<file path="src/rtl/hello_ram_arbiter_pkg.sv">
// hello_ram_arbiter: shared constants, request bundle and id helper.
// Optional: HELLO_ARB_FIXED_PRIO_EN (tested only in hello_arb_rr_pick).
package hello_arb_pkg;

  localparam int AW_DEF    = 13;
  localparam int DW_DEF    = 32;
  localparam int DEPTH_DEF = 5000;
  localparam int BE_DEF    = DW_DEF / 8;

  typedef logic master_id_t;

  typedef struct packed {
    logic [AW_DEF-1:0] address;
    logic [BE_DEF-1:0] byteenable;
    logic              read;
    logic              write;
    logic [DW_DEF-1:0] writedata;
  } avl_req_t;

  function automatic logic [1:0] id2onehot(
    input master_id_t id
  );
    return id ? 2'b10 : 2'b01;
  endfunction

endpackage

</file>
<file path="src/rtl/hello_ram_arbiter_if.sv">
// hello_ram_arbiter: two Avalon-MM slave ports plus the RAM side.
// master = requesters and RAM model; slave = the arbiter.
interface hello_ram_arbiter_if
  import hello_arb_pkg::*;
#(
  parameter int AW = AW_DEF,
  parameter int DW = DW_DEF
);

  logic            freeze;

  logic [AW-1:0]   m0_address;
  logic [DW/8-1:0] m0_byteenable;
  logic            m0_read;
  logic            m0_write;
  logic [DW-1:0]   m0_writedata;
  logic            m0_waitrequest;
  logic [DW-1:0]   m0_readdata;
  logic            m0_readdatavalid;

  logic [AW-1:0]   m1_address;
  logic [DW/8-1:0] m1_byteenable;
  logic            m1_read;
  logic            m1_write;
  logic [DW-1:0]   m1_writedata;
  logic            m1_waitrequest;
  logic [DW-1:0]   m1_readdata;
  logic            m1_readdatavalid;

  logic [AW-1:0]   ram_address;
  logic [DW/8-1:0] ram_byteenable;
  logic            ram_chipselect;
  logic            ram_write;
  logic [DW-1:0]   ram_writedata;
  logic            ram_clken;
  logic [DW-1:0]   ram_readdata;

  modport master (
    output freeze,
    output m0_address, m0_byteenable,
    output m0_read, m0_write, m0_writedata,
    input  m0_waitrequest, m0_readdata,
    input  m0_readdatavalid,
    output m1_address, m1_byteenable,
    output m1_read, m1_write, m1_writedata,
    input  m1_waitrequest, m1_readdata,
    input  m1_readdatavalid,
    input  ram_address, ram_byteenable,
    input  ram_chipselect, ram_write,
    input  ram_writedata, ram_clken,
    output ram_readdata
  );

  modport slave (
    input  freeze,
    input  m0_address, m0_byteenable,
    input  m0_read, m0_write, m0_writedata,
    output m0_waitrequest, m0_readdata,
    output m0_readdatavalid,
    input  m1_address, m1_byteenable,
    input  m1_read, m1_write, m1_writedata,
    output m1_waitrequest, m1_readdata,
    output m1_readdatavalid,
    output ram_address, ram_byteenable,
    output ram_chipselect, ram_write,
    output ram_writedata, ram_clken,
    input  ram_readdata
  );

endinterface

</file>
<file path="src/rtl/hello_ram_arbiter_rr_pick.sv">
// hello_arb_rr_pick: one-hot grant from two requests and last_grant.
// HELLO_ARB_FIXED_PRIO_EN selects fixed m0-first priority.
module hello_arb_rr_pick
  import hello_arb_pkg::*;
(
  input  logic [1:0] req_i,
  input  master_id_t last_grant_i,
  output logic [1:0] gnt_o
);

`ifdef HELLO_ARB_FIXED_PRIO_EN
  logic unused_last_grant;
  assign unused_last_grant = last_grant_i;

  always_comb begin
    gnt_o = 2'b00;
    if (req_i[0]) begin
      gnt_o = 2'b01;
    end else if (req_i[1]) begin
      gnt_o = 2'b10;
    end
  end
`else
  always_comb begin
    gnt_o = 2'b00;
    unique case (req_i)
      2'b01:   gnt_o = 2'b01;
      2'b10:   gnt_o = 2'b10;
      // contention: whoever did not win last time
      2'b11:   gnt_o = id2onehot(~last_grant_i);
      default: gnt_o = 2'b00;
    endcase
  end
`endif

endmodule

</file>
<file path="src/rtl/hello_ram_arbiter.sv">
// hello_ram_arbiter: two-master arbiter for the HELLO on-chip RAM.
// Optional macro HELLO_ARB_FIXED_PRIO_EN: fixed m0 priority.
module hello_ram_arbiter
  import hello_arb_pkg::*;
#(
  parameter int AW    = AW_DEF,
  parameter int DW    = DW_DEF,
  parameter int DEPTH = DEPTH_DEF
)(
  input logic clk,
  input logic reset_n,
  hello_ram_arbiter_if.slave bus
);

  // out-of-range addresses are forwarded as-is
  logic unused_depth;
  assign unused_depth = (DEPTH > 0);

  avl_req_t   r0, r1, sel;
  logic [1:0] req;
  logic [1:0] pick_gnt;
  logic [1:0] gnt;
  logic       accept;
  master_id_t win_id;

  master_id_t    last_grant_q, last_grant_d;
  logic          st1_valid_q, st1_valid_d;
  master_id_t    st1_id_q, st1_id_d;
  logic [1:0]    rdv_q, rdv_d;
  logic [DW-1:0] rd0_q, rd0_d;
  logic [DW-1:0] rd1_q, rd1_d;

  assign r0 = '{
    address:    bus.m0_address,
    byteenable: bus.m0_byteenable,
    read:       bus.m0_read,
    write:      bus.m0_write,
    writedata:  bus.m0_writedata
  };

  assign r1 = '{
    address:    bus.m1_address,
    byteenable: bus.m1_byteenable,
    read:       bus.m1_read,
    write:      bus.m1_write,
    writedata:  bus.m1_writedata
  };

  assign req[0] = r0.read | r0.write;
  assign req[1] = r1.read | r1.write;

  hello_arb_rr_pick u_pick (
    .req_i        (req),
    .last_grant_i (last_grant_q),
    .gnt_o        (pick_gnt)
  );

  assign gnt    = bus.freeze ? 2'b00 : pick_gnt;
  assign accept = |gnt;
  assign win_id = gnt[1];
  assign sel    = win_id ? r1 : r0;

  assign bus.ram_chipselect = accept;
  assign bus.ram_write      = accept & sel.write;
  assign bus.ram_address    = sel.address;
  assign bus.ram_byteenable = sel.byteenable;
  assign bus.ram_writedata  = sel.writedata;
  assign bus.ram_clken      = 1'b1;

  assign bus.m0_waitrequest = req[0] & ~gnt[0];
  assign bus.m1_waitrequest = req[1] & ~gnt[1];

  always_comb begin
    last_grant_d = last_grant_q;
    st1_valid_d  = 1'b0;
    st1_id_d     = win_id;
    rdv_d        = 2'b00;
    rd0_d        = rd0_q;
    rd1_d        = rd1_q;
    if (accept) begin
      last_grant_d = win_id;
      // write beats read when both are raised
      st1_valid_d  = ~sel.write;
    end
    if (st1_valid_q) begin
      if (st1_id_q) begin
        rdv_d[1] = 1'b1;
        rd1_d    = bus.ram_readdata;
      end else begin
        rdv_d[0] = 1'b1;
        rd0_d    = bus.ram_readdata;
      end
    end
  end

  always_ff @(posedge clk or negedge reset_n) begin
    if (!reset_n) begin
      last_grant_q <= 1'b1;
      st1_valid_q  <= 1'b0;
      st1_id_q     <= 1'b0;
      rdv_q        <= 2'b00;
      rd0_q        <= '0;
      rd1_q        <= '0;
    end else begin
      last_grant_q <= last_grant_d;
      st1_valid_q  <= st1_valid_d;
      st1_id_q     <= st1_id_d;
      rdv_q        <= rdv_d;
      rd0_q        <= rd0_d;
      rd1_q        <= rd1_d;
    end
  end

  assign bus.m0_readdata      = rd0_q;
  assign bus.m1_readdata      = rd1_q;
  assign bus.m0_readdatavalid = rdv_q[0];
  assign bus.m1_readdatavalid = rdv_q[1];

endmodule
</file>
<file path="src/flat_wrapper.sv">
// flat-port wrapper written by rule: the top's interface ports become plain ports
module hello_ram_arbiter_flat import hello_arb_pkg::*;
#(
  parameter int AW    = AW_DEF,
  parameter int DW    = DW_DEF,
  parameter int DEPTH = DEPTH_DEF
)
  (clk, reset_n, bus_freeze, bus_m0_address, bus_m0_byteenable, bus_m0_read, bus_m0_write, bus_m0_writedata, bus_m0_waitrequest, bus_m0_readdata, bus_m0_readdatavalid, bus_m1_address, bus_m1_byteenable, bus_m1_read, bus_m1_write, bus_m1_writedata, bus_m1_waitrequest, bus_m1_readdata, bus_m1_readdatavalid, bus_ram_address, bus_ram_byteenable, bus_ram_chipselect, bus_ram_write, bus_ram_writedata, bus_ram_clken, bus_ram_readdata);
  hello_ram_arbiter_if #(.AW(AW), .DW(DW)) bus_i ();
  input logic clk;
  input logic reset_n;
  input wire logic [$bits(bus_i.freeze)-1:0] bus_freeze;
  input wire logic [$bits(bus_i.m0_address)-1:0] bus_m0_address;
  input wire logic [$bits(bus_i.m0_byteenable)-1:0] bus_m0_byteenable;
  input wire logic [$bits(bus_i.m0_read)-1:0] bus_m0_read;
  input wire logic [$bits(bus_i.m0_write)-1:0] bus_m0_write;
  input wire logic [$bits(bus_i.m0_writedata)-1:0] bus_m0_writedata;
  output wire logic [$bits(bus_i.m0_waitrequest)-1:0] bus_m0_waitrequest;
  output wire logic [$bits(bus_i.m0_readdata)-1:0] bus_m0_readdata;
  output wire logic [$bits(bus_i.m0_readdatavalid)-1:0] bus_m0_readdatavalid;
  input wire logic [$bits(bus_i.m1_address)-1:0] bus_m1_address;
  input wire logic [$bits(bus_i.m1_byteenable)-1:0] bus_m1_byteenable;
  input wire logic [$bits(bus_i.m1_read)-1:0] bus_m1_read;
  input wire logic [$bits(bus_i.m1_write)-1:0] bus_m1_write;
  input wire logic [$bits(bus_i.m1_writedata)-1:0] bus_m1_writedata;
  output wire logic [$bits(bus_i.m1_waitrequest)-1:0] bus_m1_waitrequest;
  output wire logic [$bits(bus_i.m1_readdata)-1:0] bus_m1_readdata;
  output wire logic [$bits(bus_i.m1_readdatavalid)-1:0] bus_m1_readdatavalid;
  output wire logic [$bits(bus_i.ram_address)-1:0] bus_ram_address;
  output wire logic [$bits(bus_i.ram_byteenable)-1:0] bus_ram_byteenable;
  output wire logic [$bits(bus_i.ram_chipselect)-1:0] bus_ram_chipselect;
  output wire logic [$bits(bus_i.ram_write)-1:0] bus_ram_write;
  output wire logic [$bits(bus_i.ram_writedata)-1:0] bus_ram_writedata;
  output wire logic [$bits(bus_i.ram_clken)-1:0] bus_ram_clken;
  input wire logic [$bits(bus_i.ram_readdata)-1:0] bus_ram_readdata;
  assign bus_i.freeze = bus_freeze;
  assign bus_i.m0_address = bus_m0_address;
  assign bus_i.m0_byteenable = bus_m0_byteenable;
  assign bus_i.m0_read = bus_m0_read;
  assign bus_i.m0_write = bus_m0_write;
  assign bus_i.m0_writedata = bus_m0_writedata;
  assign bus_m0_waitrequest = bus_i.m0_waitrequest;
  assign bus_m0_readdata = bus_i.m0_readdata;
  assign bus_m0_readdatavalid = bus_i.m0_readdatavalid;
  assign bus_i.m1_address = bus_m1_address;
  assign bus_i.m1_byteenable = bus_m1_byteenable;
  assign bus_i.m1_read = bus_m1_read;
  assign bus_i.m1_write = bus_m1_write;
  assign bus_i.m1_writedata = bus_m1_writedata;
  assign bus_m1_waitrequest = bus_i.m1_waitrequest;
  assign bus_m1_readdata = bus_i.m1_readdata;
  assign bus_m1_readdatavalid = bus_i.m1_readdatavalid;
  assign bus_ram_address = bus_i.ram_address;
  assign bus_ram_byteenable = bus_i.ram_byteenable;
  assign bus_ram_chipselect = bus_i.ram_chipselect;
  assign bus_ram_write = bus_i.ram_write;
  assign bus_ram_writedata = bus_i.ram_writedata;
  assign bus_ram_clken = bus_i.ram_clken;
  assign bus_i.ram_readdata = bus_ram_readdata;
  hello_ram_arbiter #(.AW(AW), .DW(DW), .DEPTH(DEPTH)) u_core (.clk(clk), .reset_n(reset_n), .bus(bus_i));
endmodule
</file>
<file path="config.mk">
export PLATFORM = asap7
export DESIGN_NAME = hello_ram_arbiter_flat
export DESIGN_NICKNAME = d
export VERILOG_FILES = /design/src/rtl/hello_ram_arbiter_pkg.sv /design/src/rtl/hello_ram_arbiter_if.sv /design/src/rtl/hello_ram_arbiter_rr_pick.sv /design/src/rtl/hello_ram_arbiter.sv /design/src/flat_wrapper.sv
export SDC_FILE = /design/constraint.sdc
export NUM_CORES = 1
export LEC_CHECK = 0
export BUFFER_PORTS_ARGS = -buffer_cell BUFx2_ASAP7_75t_R
export CAP_MARGIN = 0
export CORE_UTILIZATION = 51
export CORNER = TC
export CTS_BUF_LIST = BUFx4_ASAP7_75t_R BUFx8_ASAP7_75t_R
export CTS_CLUSTER_DIAMETER = 8
export DETAILED_ROUTE_END_ITERATION = 7
export HOLD_SLACK_MARGIN = 15.0
export PLACE_DENSITY = 0.91
export SYNTH_ARGS = -nofsm -noshare
export SYNTH_HDL_FRONTEND = slang
export SYNTH_SLANG_ARGS = --single-unit
</file>
<file path="constraint.sdc">
# times in ps, capacitances in fF
create_clock -name clk -period 425 [get_ports clk]
set_clock_uncertainty 10 [all_clocks]
set_input_delay 42.5 -clock clk [delete_from_list [all_inputs] [get_ports clk]]
set_output_delay 42.5 -clock clk [all_outputs]
set_load 2 [all_outputs]
</file>
<file path="asap7_excerpts/config.mk">
# From asap7/config.mk (excerpt)
# A value set with ?= is a default, which the design's own settings replace.
export DONT_USE_CELLS          = *x1p*_ASAP7* *xp*_ASAP7*
export DONT_USE_CELLS          += SDF* ICG*
export MIN_ROUTING_LAYER       ?= M2
export MIN_CLK_ROUTING_LAYER   ?= M4
export MAX_ROUTING_LAYER       ?= M7
</file>
<file path="asap7_excerpts/tech.lef">
# From asap7/lef/asap7_tech_1x_201209.lef (excerpt)
LAYER M1
  TYPE ROUTING ;
  DIRECTION VERTICAL ;
  PITCH 0.036 ;
  WIDTH 0.018 ;
END M1
LAYER M2
  TYPE ROUTING ;
  DIRECTION HORIZONTAL ;
  WIDTH 0.018 ;
  PITCH 0.045 0.036 ;
END M2
LAYER M3
  TYPE ROUTING ;
  DIRECTION VERTICAL ;
  PITCH 0.036 ;
  WIDTH 0.018 ;
END M3
LAYER M4
  TYPE ROUTING ;
  DIRECTION HORIZONTAL ;
  PITCH 0.048 ;
  WIDTH 0.024 ;
END M4
LAYER M5
  TYPE ROUTING ;
  DIRECTION VERTICAL ;
  PITCH 0.048 ;
  WIDTH 0.024 ;
END M5
LAYER M6
  TYPE ROUTING ;
  DIRECTION HORIZONTAL ;
  PITCH 0.064 ;
  WIDTH 0.032 ;
END M6
LAYER M7
  TYPE ROUTING ;
  DIRECTION VERTICAL ;
  PITCH 0.064 ;
  WIDTH 0.032 ;
  TYPE ROUTING ;
  DIRECTION VERTICAL ;
END M7
# From asap7/lef/asap7sc7p5t_28_R_1x_220121a.lef (excerpt)
SITE asap7sc7p5t
  CLASS CORE ;
  SIZE 0.054 BY 0.270 ;
END asap7sc7p5t
</file>
<file path="asap7_excerpts/setRC.tcl">
# From asap7/setRC.tcl (excerpt)
# Resistance in kohm and capacitance in fF, per um of wire. Final timing uses extracted values instead.
set_layer_rc -layer M2 -resistance 4.62311E-02 -capacitance 1.84542E-01
set_layer_rc -layer M3 -resistance 3.63251E-02 -capacitance 1.53955E-01
set_layer_rc -layer M4 -resistance 2.03083E-02 -capacitance 1.89434E-01
set_layer_rc -layer M5 -resistance 1.93005E-02 -capacitance 1.71593E-01
set_layer_rc -layer M6 -resistance 1.18619E-02 -capacitance 1.76146E-01
set_layer_rc -layer M7 -resistance 1.25311E-02 -capacitance 1.47030E-01
set_wire_rc -signal -resistance 3.23151E-02 -capacitance 1.73323E-01
set_wire_rc -clock -resistance 5.13971E-02 -capacitance 1.44549E-01
</file>
<file path="asap7_excerpts/cells.lib">
/* Excerpt of the cell library that the flow read, with its values unchanged. It holds, for a
   selection of cell families, the type with the most instances after synthesis. Some cells of the
   worst setup path after layout are included. Delay tables are given for some arcs of that path,
   cut to the rows and columns near its slews and loads. Where several tables fit an arc's edges,
   the slowest sets its delay; tables that set no delay on this path are left out. Further tables
   are examples, with their first few index points only. Units and nominal conditions, the same in
   each file, are given once. Everything else is left out. */
/* asap7/lib/NLDM/asap7sc7p5t_AO_RVT_TT_nldm_211120.lib.gz */
library (asap7sc7p5t_AO_RVT_TT_nldm_211120) {
  delay_model : table_lookup;
  capacitive_load_unit (1,ff);
  leakage_power_unit : "1pW";
  time_unit : "1ps";
  voltage_unit : "1V";
  nom_temperature : 25;
  nom_voltage : 0.7;
  operating_conditions (PVT_0P7V_25C) {
    process : 1;
    temperature : 25;
    voltage : 0.7;
  }
  lu_table_template (delay_template_7x7_x1) {
    variable_1 : input_net_transition;
    variable_2 : total_output_net_capacitance;
  }
  cell (AO21x1_ASAP7_75t_R) {
    area : 0.08748;
    leakage_power () {
      value : 121.333;
    }
    pin (Y) {
      direction : output;
      function : "(A1 * A2) + (B)";
      max_capacitance : 46.08;
      timing () {
        related_pin : "B";
        timing_sense : positive_unate;
        timing_type : combinational;
        when : "(!A1 * A2)";
        cell_rise (delay_template_7x7_x1) {
          index_1 ("5, 10, 20, 40");
          index_2 ("0.72, 1.44, 2.88");
          values ( \
            "13.7514, 16.8361, 22.6744", \
            "15.5146, 18.6053, 24.4576", \
            "18.483, 21.5831, 27.4473", \
            "22.6296, 25.7789, 31.7062" \
          );
        }
      }
    }
    pin (A1) {
      direction : input;
      capacitance : 0.556025;
    }
    pin (A2) {
      direction : input;
      capacitance : 0.57002;
    }
    pin (B) {
      direction : input;
      capacitance : 0.570737;
    }
  }
  cell (AO221x2_ASAP7_75t_R) {
    area : 0.16038;
    pin (Y) {
      direction : output;
      function : "(A1 * A2) + (B1 * B2) + (C)";
      max_capacitance : 92.16;
      timing () {
        related_pin : "B2";
        timing_sense : positive_unate;
        timing_type : combinational;
        when : "(A1 * !A2 * B1 * !C)";
        cell_rise (delay_template_7x7_x1) {
          index_1 ("10, 20, 40");
          index_2 ("2.88, 5.76, 11.52");
          values ( \
            "33.4181, 40.4315, 52.7428", \
            "35.5726, 42.5885, 54.8946", \
            "40.0598, 47.0963, 59.4248" \
          );
        }
      }
    }
    pin (A1) {
      direction : input;
      capacitance : 0.47135;
    }
    pin (A2) {
      direction : input;
      capacitance : 0.437134;
    }
    pin (B1) {
      direction : input;
      capacitance : 0.517559;
    }
    pin (B2) {
      direction : input;
      capacitance : 0.484716;
    }
    pin (C) {
      direction : input;
      capacitance : 0.481283;
    }
  }
}
/* asap7/lib/NLDM/asap7sc7p5t_INVBUF_RVT_TT_nldm_220122.lib.gz */
library (asap7sc7p5t_INVBUF_RVT_TT_nldm_211120) {
  lu_table_template (delay_template_7x7_x1) {
    variable_1 : input_net_transition;
    variable_2 : total_output_net_capacitance;
  }
  cell (BUFx2_ASAP7_75t_R) {
    area : 0.0729;
    pin (Y) {
      direction : output;
      function : "A";
      max_capacitance : 92.16;
      timing () {
        related_pin : "A";
        timing_sense : positive_unate;
        timing_type : combinational;
        cell_rise (delay_template_7x7_x1) {
          index_1 ("10, 20");
          index_2 ("1.44, 2.88");
          values ( \
            "18.9382, 22.2233", \
            "22.2077, 25.515" \
          );
        }
      }
    }
    pin (A) {
      direction : input;
      capacitance : 0.534279;
    }
  }
  cell (BUFx3_ASAP7_75t_R) {
    area : 0.08748;
    pin (Y) {
      direction : output;
      function : "A";
      max_capacitance : 92.16;
      timing () {
        related_pin : "A";
        timing_sense : positive_unate;
        timing_type : combinational;
        cell_rise (delay_template_7x7_x1) {
          index_1 ("10, 20, 40");
          index_2 ("23.04, 46.08");
          values ( \
            "46.9681, 77.5072", \
            "50.1283, 80.6707", \
            "55.5787, 85.9752" \
          );
        }
      }
    }
    pin (A) {
      direction : input;
      capacitance : 0.62959;
    }
  }
  cell (INVx1_ASAP7_75t_R) {
    area : 0.04374;
    leakage_power () {
      value : 51.1588;
    }
    pin (Y) {
      direction : output;
      function : "!A";
      max_capacitance : 46.08;
      timing () {
        related_pin : "A";
        timing_sense : negative_unate;
        timing_type : combinational;
        cell_rise (delay_template_7x7_x1) {
          index_1 ("10, 20, 40, 80");
          index_2 ("0.72, 1.44");
          values ( \
            "8.69936, 11.6159", \
            "11.5932, 15.2686", \
            "15.6899, 20.6986", \
            "21.0838, 28.1233" \
          );
        }
      }
    }
    pin (A) {
      direction : input;
      capacitance : 0.619928;
    }
  }
}
/* asap7/lib/NLDM/asap7sc7p5t_SEQ_RVT_TT_nldm_220123.lib */
library (asap7sc7p5t_SEQ_RVT_TT_nldm_220123) {
  lu_table_template (delay_template_7x7) {
    variable_1 : input_net_transition;
    variable_2 : total_output_net_capacitance;
  }
  power_lut_template (passive_power_template_7x1) {
    variable_1 : input_transition_time;
  }
  cell (DFFASRHQNx1_ASAP7_75t_R) {
    area : 0.37908;
    leakage_power () {
      value : 288.555;
    }
    pin (QN) {
      direction : output;
      function : "IQN";
      max_capacitance : 46.08;
      timing () {
        related_pin : "CLK";
        timing_sense : non_unate;
        timing_type : rising_edge;
        cell_fall (delay_template_7x7) {
          index_1 ("20, 40, 80");
          index_2 ("0.72, 1.44, 2.88");
          values ( \
            "57.3852, 63.2169, 72.3062", \
            "63.0432, 68.8819, 77.9739", \
            "71.2421, 77.1001, 86.1947" \
          );
        }
      }
    }
    pin (CLK) {
      direction : input;
      capacitance : 0.462899;
      internal_power () {
        when : "(!D * !RESETN * !SETN * !QN)";
        rise_power (passive_power_template_7x1) {
          index_1 ("5, 10");
          values ( \
            "0.267014, 0.264108" \
          );
        }
      }
    }
    pin (D) {
      direction : input;
      capacitance : 0.561679;
    }
    pin (RESETN) {
      direction : input;
      capacitance : 0.73979;
    }
    pin (SETN) {
      direction : input;
      capacitance : 1.07945;
    }
    ff (IQN,IQNN) {
      clear : "!SETN";
      clocked_on : "CLK";
      next_state : "!D";
      preset : "!RESETN";
    }
  }
}
/* asap7/lib/NLDM/asap7sc7p5t_SIMPLE_RVT_TT_nldm_211120.lib.gz */
library (asap7sc7p5t_SIMPLE_RVT_TT_nldm_211120) {
  lu_table_template (delay_template_7x7_x1) {
    variable_1 : input_net_transition;
    variable_2 : total_output_net_capacitance;
  }
  power_lut_template (power_template_7x7_x1) {
    variable_1 : input_transition_time;
    variable_2 : total_output_net_capacitance;
  }
  cell (AND2x4_ASAP7_75t_R) {
    area : 0.1458;
    leakage_power () {
      value : 299.573;
    }
    pin (Y) {
      direction : output;
      function : "(A * B)";
      max_capacitance : 184.32;
      internal_power () {
        related_pin : "B";
        rise_power (power_template_7x7_x1) {
          index_1 ("5, 10");
          index_2 ("2.88, 5.76, 11.52");
          values ( \
            "0.333904, 0.34999, 0.365397", \
            "0.326524, 0.341616, 0.357145" \
          );
        }
      }
    }
    pin (A) {
      direction : input;
      capacitance : 1.02282;
    }
    pin (B) {
      direction : input;
      capacitance : 0.986417;
    }
  }
  cell (AND3x1_ASAP7_75t_R) {
    area : 0.08748;
    pin (Y) {
      direction : output;
      function : "(A * B * C)";
      max_capacitance : 46.08;
      timing () {
        related_pin : "C";
        timing_sense : positive_unate;
        timing_type : combinational;
        cell_rise (delay_template_7x7_x1) {
          index_1 ("80, 160");
          index_2 ("0.72, 1.44");
          values ( \
            "33.3822, 37.2865", \
            "39.6781, 43.7865" \
          );
        }
      }
    }
    pin (A) {
      direction : input;
      capacitance : 0.589755;
    }
    pin (B) {
      direction : input;
      capacitance : 0.553015;
    }
    pin (C) {
      direction : input;
      capacitance : 0.55229;
    }
  }
  cell (NOR2x1_ASAP7_75t_R) {
    area : 0.08748;
    leakage_power () {
      value : 82.0628;
    }
    pin (Y) {
      direction : output;
      function : "(!A * !B)";
      max_capacitance : 46.08;
    }
    pin (A) {
      direction : input;
      capacitance : 1.00136;
    }
    pin (B) {
      direction : input;
      capacitance : 1.01718;
    }
  }
}
</file>
Word-level counts from Yosys, hierarchy flattened
Cells that the tools add are included.
{"block": "word_totals", "wordCells": 29, "ram_bits": 0, "inputBits": 137, "n_memories": 0, "out_inout_bits": 120, "romBits": 0, "latch_bits": 0, "regBits": 69}
{"block": "op_classes", "eq_ne": 3, "muxes": 8, "order_cmp": 0, "addsub": 0, "n_reduce_logical": 3, "bitwise_logic": 9, "multipliers": 0, "shift": 0, "n_div": 0}
{"operator": "51-bit two-way mux", "n": 1}
{"operator": "2-bit two-way mux", "n": 3}
{"operator": "2-bit one-hot mux with 3 select lines", "n": 1}
{"operator": "2-bit == test, second input constant", "n": 2}
{"operator": "1-bit NOT", "n": 4}
{"operator": "2-bit AND reduction", "n": 2}
{"operator": "1-bit AND", "n": 3}
{"operator": "1-bit two-way mux", "n": 3}
{"operator": "2-bit by 1-bit == test with 1-bit output, second input constant", "n": 1}
{"operator": "1-bit bitwise OR", "n": 2}
{"operator": "2-bit OR reduction", "n": 1}

Depth between registers and ports, before layout
{"block": "depth", "depth_word": 7, "depth_mapped": 7, "ltp_nobuf": 5}

Hierarchy
Synthesis repeated with hierarchy kept, for this count alone.
{"block": "hier_totals", "cells_unflattened": 420, "hier_area_um2": 53.786}
{"mod": "hello_ram_arbiter", "area_each_um2": 53.509, "cells_per_inst": 417, "instances": 1, "seq_area_each_um2": 26.157}
{"mod": "hello_arb_rr_pick", "area_each_um2": 0.277, "cells_per_inst": 3, "instances": 1, "seq_area_each_um2": 0.000}

Least setup slack after synthesis
OpenSTA, ideal clock, no wires.
{"block": "synth_timing", "path_kind": "reg-to-output", "start": "reg u_core.last_grant_q", "end": "out bus_ram_address[10]", "path_stages_with_launch": 8, "t_arrival_ps": 206.2, "t_required_ps": 372.5, "path_buffers": 2, "setup_slack_ps": 166.3, "path_cell_list": "DFFASRHQNx1 INVx1 AO221x1 BUFx6f INVx8 BUFx12f AND2x4 AO21x2"}
{"block": "synth_between", "elab_chain_cells": 4}
{"item": "start: declaration", "line": "hello_ram_arbiter.sv:26", "text": "master_id_t last_grant_q, last_grant_d;"}
{"item": "start signal: assignment", "line": "hello_ram_arbiter.sv:105", "text": "last_grant_q <= last_grant_d;"}
{"item": "2-bit two-way mux", "line": "hello_ram_arbiter_pkg.sv:23", "text": "return id ? 2'b10 : 2'b01;"}
{"item": "2-bit one-hot mux with 3 select lines", "line": "hello_ram_arbiter_rr_pick.sv:26", "text": "unique case (req_i)"}
{"item": "2-bit two-way mux", "line": "hello_ram_arbiter.sv:58", "text": "assign gnt = bus.freeze ? 2'b00 : pick_gnt;"}
{"item": "51-bit two-way mux", "line": "hello_ram_arbiter.sv:61", "text": "assign sel = win_id ? r1 : r0;"}
{"item": "end: declaration", "line": "flat_wrapper.sv:29", "text": "output wire logic [$bits(bus_i.ram_address)-1:0] bus_ram_address;"}
No other way between the ends.

Final worst setup path
{"block": "layout_timing", "start": "reg u_core.last_grant_q", "end": "out bus_ram_write"}
{"block": "layout_between", "elab_chain_cells": 5, "word_cells_on_any_way": 6, "cone_classes": "mux (4); bitwise (1); reduce/logical (1)"}
{"item": "2-bit two-way mux *", "line": "hello_ram_arbiter_pkg.sv:23"}
{"item": "2-bit one-hot mux with 3 select lines *", "line": "hello_ram_arbiter_rr_pick.sv:26"}
{"item": "2-bit two-way mux *", "line": "hello_ram_arbiter.sv:58"}
{"item": "2-bit OR reduction / 51-bit two-way mux (equally long branches)", "line": "hello_ram_arbiter.sv:59, hello_ram_arbiter.sv:61"}
{"item": "1-bit AND *", "line": "hello_ram_arbiter.sv:64", "text": "assign bus.ram_write = accept & sel.write;"}
{"item": "end: declaration", "line": "flat_wrapper.sv:32", "text": "output wire logic [$bits(bus_i.ram_write)-1:0] bus_ram_write;"}
Every way passes the cells marked *; elsewhere a longest branch is shown, timed or not.

Use of the excerpt's cells after synthesis
{"lib_cell": "INVx1", "n": 72, "total_area_um2": 3.149}
{"lib_cell": "DFFASRHQNx1", "n": 69, "total_area_um2": 26.157}
{"lib_cell": "AO21x1", "n": 66, "total_area_um2": 5.774}
{"lib_cell": "AND2x4", "n": 48, "total_area_um2": 6.998}
{"lib_cell": "AND3x1", "n": 31, "total_area_um2": 2.712}
{"lib_cell": "NOR2x1", "n": 31, "total_area_um2": 2.712}
{"lib_cell": "BUFx2", "n": 23, "total_area_um2": 1.677}
{"lib_cell": "types not in the excerpt (14)", "n": 72, "total_area_um2": 8.179}
{"lib_cell": "total", "n": 412, "total_area_um2": 57.358}

Slew, load and delay along the final worst setup path
Loads are pin plus wire capacitance. Wire resistance can move a delay away from a plain table lookup.
{"block": "layout_launch", "path_kind": "reg-to-output", "launch_clock_arrival_ps": 61.1}
{"lib_cell": "DFFASRHQNx1", "arc": "CLK -> QN", "edges": "rise -> fall", "input_wire_delay_ps": 0.0, "input_slew_ps": 23.0, "load_fF": 2.87, "cell_delay_ps": 72.9}
{"lib_cell": "INVx1", "arc": "A -> Y", "edges": "fall -> rise", "input_wire_delay_ps": 0.3, "input_slew_ps": 38.4, "load_fF": 0.57, "cell_delay_ps": 14.3}
{"lib_cell": "AO221x2", "arc": "B2 -> Y", "edges": "rise -> rise", "input_wire_delay_ps": 0.0, "input_slew_ps": 15.4, "load_fF": 5.35, "cell_delay_ps": 40.4}
{"lib_cell": "BUFx3", "arc": "A -> Y", "edges": "rise -> rise", "input_wire_delay_ps": 0.2, "input_slew_ps": 32.6, "load_fF": 38.21, "cell_delay_ps": 69.9}
{"lib_cell": "AND3x1", "arc": "C -> Y", "edges": "rise -> rise", "input_wire_delay_ps": 2.5, "input_slew_ps": 125.7, "load_fF": 0.69, "cell_delay_ps": 36.8}
{"lib_cell": "AO21x1", "arc": "B -> Y", "edges": "rise -> rise", "input_wire_delay_ps": 0.1, "input_slew_ps": 14.2, "load_fF": 0.67, "cell_delay_ps": 16.5}
{"lib_cell": "BUFx2", "arc": "A -> Y", "edges": "rise -> rise", "input_wire_delay_ps": 0.1, "input_slew_ps": 12.6, "load_fF": 2.19, "cell_delay_ps": 21.4}
{"block": "layout_capture", "t_arrival_ps": 336.7, "t_required_ps": 372.5, "setup_slack_ps": 35.8}

==> impl_metrics.xml <==
<?xml version="1.0" encoding="UTF-8"?>
<metrics>
  <group name="power_and_ir_drop">
    <metric name="power_density" unit="nW/um2">8210</metric>
    <metric name="power_leakage" unit="uW">0.0655</metric>
    <metric name="max-vdd-ir-drop" unit="mV">4.55</metric>
  </group>
  <group name="setup_path">
    <metric name="arrival" unit="ps">337</metric>
    <metric name="worst_setup_path_start_kind" unit="">register</metric>
    <metric name="classification_of_the_worst_setup_path" unit="">reg -&gt; out</metric>
    <metric name="worst-r2r-setup-slack" unit="ps">136</metric>
    <metric name="critical_path.max_fanout" unit="">54</metric>
    <metric name="worst_path_required" unit="ps">373</metric>
    <metric name="endpoint_kind" unit="">output pin</metric>
  </group>
  <group name="yosys">
    <metric name="syn_inst" unit="">412</metric>
    <metric name="post_synthesis_instance_area" unit="um2">57.4</metric>
    <metric name="synthesis.yosys.warnings" unit="">1</metric>
    <metric name="ys_seq_area_share" unit="%">45.6</metric>
    <metric name="synth.ff_latch_count" unit="">69</metric>
    <metric name="synth.distinct_cells" unit="">21</metric>
    <metric name="avgSynthCellArea" unit="um2">0.139</metric>
  </group>
  <group name="cells_and_area">
    <metric name="area_growth" unit="%">49.2</metric>
    <metric name="layout.cells.non_filler" unit="">877</metric>
    <metric name="post_route_standard_cell_area_excluding_fillers" unit="um2">85.6</metric>
    <metric name="antenna-diode-count" unit="">0</metric>
    <metric name="layout.cells.most_common" unit="">BUFx2</metric>
    <metric name="post_route_cells_drive_above_1_share" unit="%">57.2</metric>
    <metric name="layout.nets" unit="">933</metric>
    <metric name="mostFrequentLayoutCells" unit="">327 x BUFx2, 72 x INVx1, 70 x TIEHIx1, 69 x DFFASRHQNx1, 66 x AO21x1</metric>
  </group>
  <group name="place">
    <metric name="cells_after_dpl" unit="">789</metric>
    <metric name="gp_congestion" unit="">0.604</metric>
    <metric name="placed_area" unit="um2">78.8</metric>
    <metric name="port-buffer-count" unit="">255</metric>
    <metric name="dp_hpwl" unit="um">1290</metric>
  </group>
  <group name="clocking">
    <metric name="clock_tree.root_cell" unit="">BUFx4</metric>
    <metric name="worstSkewPairLatency" unit="ps">61</metric>
    <metric name="numCtsBuffers" unit="">9</metric>
    <metric name="cts.path.max_buffers" unit="">2</metric>
    <metric name="cts.repair.resized" unit="">0</metric>
    <metric name="cts_num_sinks" unit="">69</metric>
    <metric name="cts_max_level" unit="">3</metric>
    <metric name="worst_setup_hold_path_clk_slew" unit="ps">26</metric>
    <metric name="cts_tree" unit="">built</metric>
  </group>
  <group name="sta">
    <metric name="finalHoldViolations" unit="">0</metric>
    <metric name="final.period_utilization" unit="%">91.6</metric>
    <metric name="max_slew_headroom" unit="%">56.2</metric>
    <metric name="timing.setup.tns" unit="ps">0</metric>
    <metric name="worst_pin_slew" unit="ps">140</metric>
    <metric name="finalMaxSlewViolations" unit="">0</metric>
    <metric name="setup_viol_count_final" unit="">0</metric>
    <metric name="grt_setup_unrepaired" unit="">no</metric>
    <metric name="fmax" unit="MHz">2570</metric>
    <metric name="timing.final.crit_period" unit="ps">389</metric>
  </group>
  <group name="route">
    <metric name="ant_nets" unit="">0</metric>
    <metric name="via_count" unit="">5346</metric>
    <metric name="wl_m4" unit="um">313</metric>
    <metric name="drt_first_pass_iters" unit="">3</metric>
    <metric name="routedLengthm2" unit="um">483</metric>
    <metric name="route.m3.wl" unit="um">779</metric>
    <metric name="avgViaCountPerCell" unit="">6.10</metric>
    <metric name="drt_drc_violations_left" unit="">0</metric>
    <metric name="routed_wire_length_per_instance" unit="um">1.97</metric>
    <metric name="dr.first_iter.drc_count" unit="">140</metric>
    <metric name="routed_wl" unit="um">1730</metric>
  </group>
  <group name="floorplanning">
    <metric name="floorplan.die.height" unit="um">12.6</metric>
    <metric name="placementRows" unit="">38</metric>
    <metric name="die-area" unit="um2">159</metric>
    <metric name="floorplan.die.width" unit="um">12.6</metric>
    <metric name="floorplan_core_area" unit="um2">108</metric>
    <metric name="initial_core_util" unit="%">53.1</metric>
    <metric name="io_pins" unit="">257</metric>
  </group>
  <group name="global_route">
    <metric name="m3_grt_util" unit="%">24.8</metric>
    <metric name="grt_overflow" unit="">0</metric>
    <metric name="grtUsagem2" unit="%">25.1</metric>
    <metric name="grt_most_used_layer" unit="">M2</metric>
    <metric name="grt_total_usage" unit="%">13.3</metric>
    <metric name="groute.layer.m4.usage" unit="%">8.83</metric>
    <metric name="grt_pass1_wl" unit="um">2720</metric>
    <metric name="grt_max_degree" unit="">55</metric>
    <metric name="grt_pass1_vias" unit="">5312</metric>
  </group>
  <group name="status">
    <metric name="status" unit="">complete, no violations</metric>
  </group>
  <group name="worst_hold_path">
    <metric name="path_category_of_the_worst_min_delay_check" unit="">in -&gt; reg</metric>
  </group>
  <group name="run">
    <metric name="maxCapViolations" unit="">0</metric>
  </group>
</metrics>
-- final cells by class --
cell class / count / area, um2
sequential: 69 / 26.2
multi-input combinational: 240 / 24.7
timing repair buffer: 333 / 24.5
fill: 467 / 22.5
inverter: 73 / 3.30
tie: 70 / 3.06
tap: 76 / 2.22
clock buffer: 11 / 1.12
clock inverter: 5 / 0.437
-- state kept, by name, summed over array words and instances (netlist names) --
| register | flops |
|---|---|
| u_core.bus.m1_readdata | 32 |
| u_core.st1_id_q | 1 |
| u_core.rdv_q | 2 |
| u_core.last_grant_q | 1 |
| u_core.st1_valid_q | 1 |
| u_core.bus.m0_readdata | 32 |
-- through the flow --
step / utilization (%) / total power [uW] / hold WS (ps) / setup WS (ps)
finish: 79.2 / 702 / 18.4 / 35.8
detailed placement: 72.9 / 567 / 51.6 / 95.1
floorplan: - / 456 / 5.83 / 166
global placement: 72.9 / 563 / 50.8 / 97.4
CTS: 79.1 / 699 / 15.4 / 34.9
global route: 79.2 / 725 / 16.4 / 23.7
-- Yosys cell counts --
library cell | n | area [um2]
AO221x1 | 1 | 0.146
OR3x1 | 1 | 0.0875
BUFx2 | 23 | 1.68
INVx1 | 72 | 3.15
NOR2x1 | 31 | 2.71
OAI21x1 | 1 | 0.117
AO21x2 | 48 | 4.90
AND3x1 | 31 | 2.71
INVx8 | 1 | 0.146
TIEHIx1 | 1 | 0.0437
BUFx12f | 5 | 1.31
NAND2x1 | 2 | 0.175
OA211x2 | 1 | 0.117
OA21x2 | 4 | 0.408
NOR2x2 | 1 | 0.146
AND2x4 | 48 | 7.00
DFFASRHQNx1 | 69 | 26.2
OR2x2 | 2 | 0.175
BUFx6f | 1 | 0.146
AO21x1 | 66 | 5.77
AND2x2 | 3 | 0.262
-- worst max-delay path, stage by stage (launching register included) --
cell and delay, ps:
DFFASRHQNx1 73, INVx1 14, AO221x2 40, BUFx3 70
AND3x1 37, AO21x1 17, BUFx2 21
-- power breakdown --
part	switching (uW)	internal [uW]
clock network	71.6	52.1
logic	155	164
registers	29.3	231
total	256	447
-- metal layers --
metal,share of wire (%),up-vias
M4,18,159
M6,0.52,4
M3,45,562
M7,0,-
M5,8.4,8
M2,28,2623
M1,-,1990
-- repair_timing --
item | CTS | global route
hold buffers | 71 | 1
setup buffers | 0 | 0
hold endpoints to repair | 97 | 1
-- path summary, 6_finish.rpt --
kind	start	to	depth (start not counted)
max in group asynchronous	reset_n	u_core.bus.m1_readdata[31]$_DFFE_PN0P_	6
min in group asynchronous	reset_n	u_core.last_grant_q$_DFFE_PN1P_	5
setup / recovery	u_core.last_grant_q$_DFFE_PN1P_	bus_ram_write	6
hold / removal	bus_ram_readdata[7]	u_core.bus.m0_readdata[7]$_DFFE_PN0P_	4
setup reg to reg	u_core.st1_id_q$_DFF_PN0_	u_core.bus.m1_readdata[15]$_DFFE_PN0P_	4
hold reg to reg	u_core.last_grant_q$_DFFE_PN1P_	u_core.last_grant_q$_DFFE_PN1P_	1
-- logic make-up (layout without fill, tap and decap cells) --
group | Yosys count | count (layout) | share of synthesized area [%]
AOI/OAI and AO/OA | 121 | 121 | 20.0
and+or+nand+nor | 119 | 119 | 23.1
buffers and inverters | 102 | 422 | 11.2
other | 1 | 70 | 0.0763
DFF | 69 | 69 | 45.6
No activity file was read; power rests on OpenSTA's default activity.
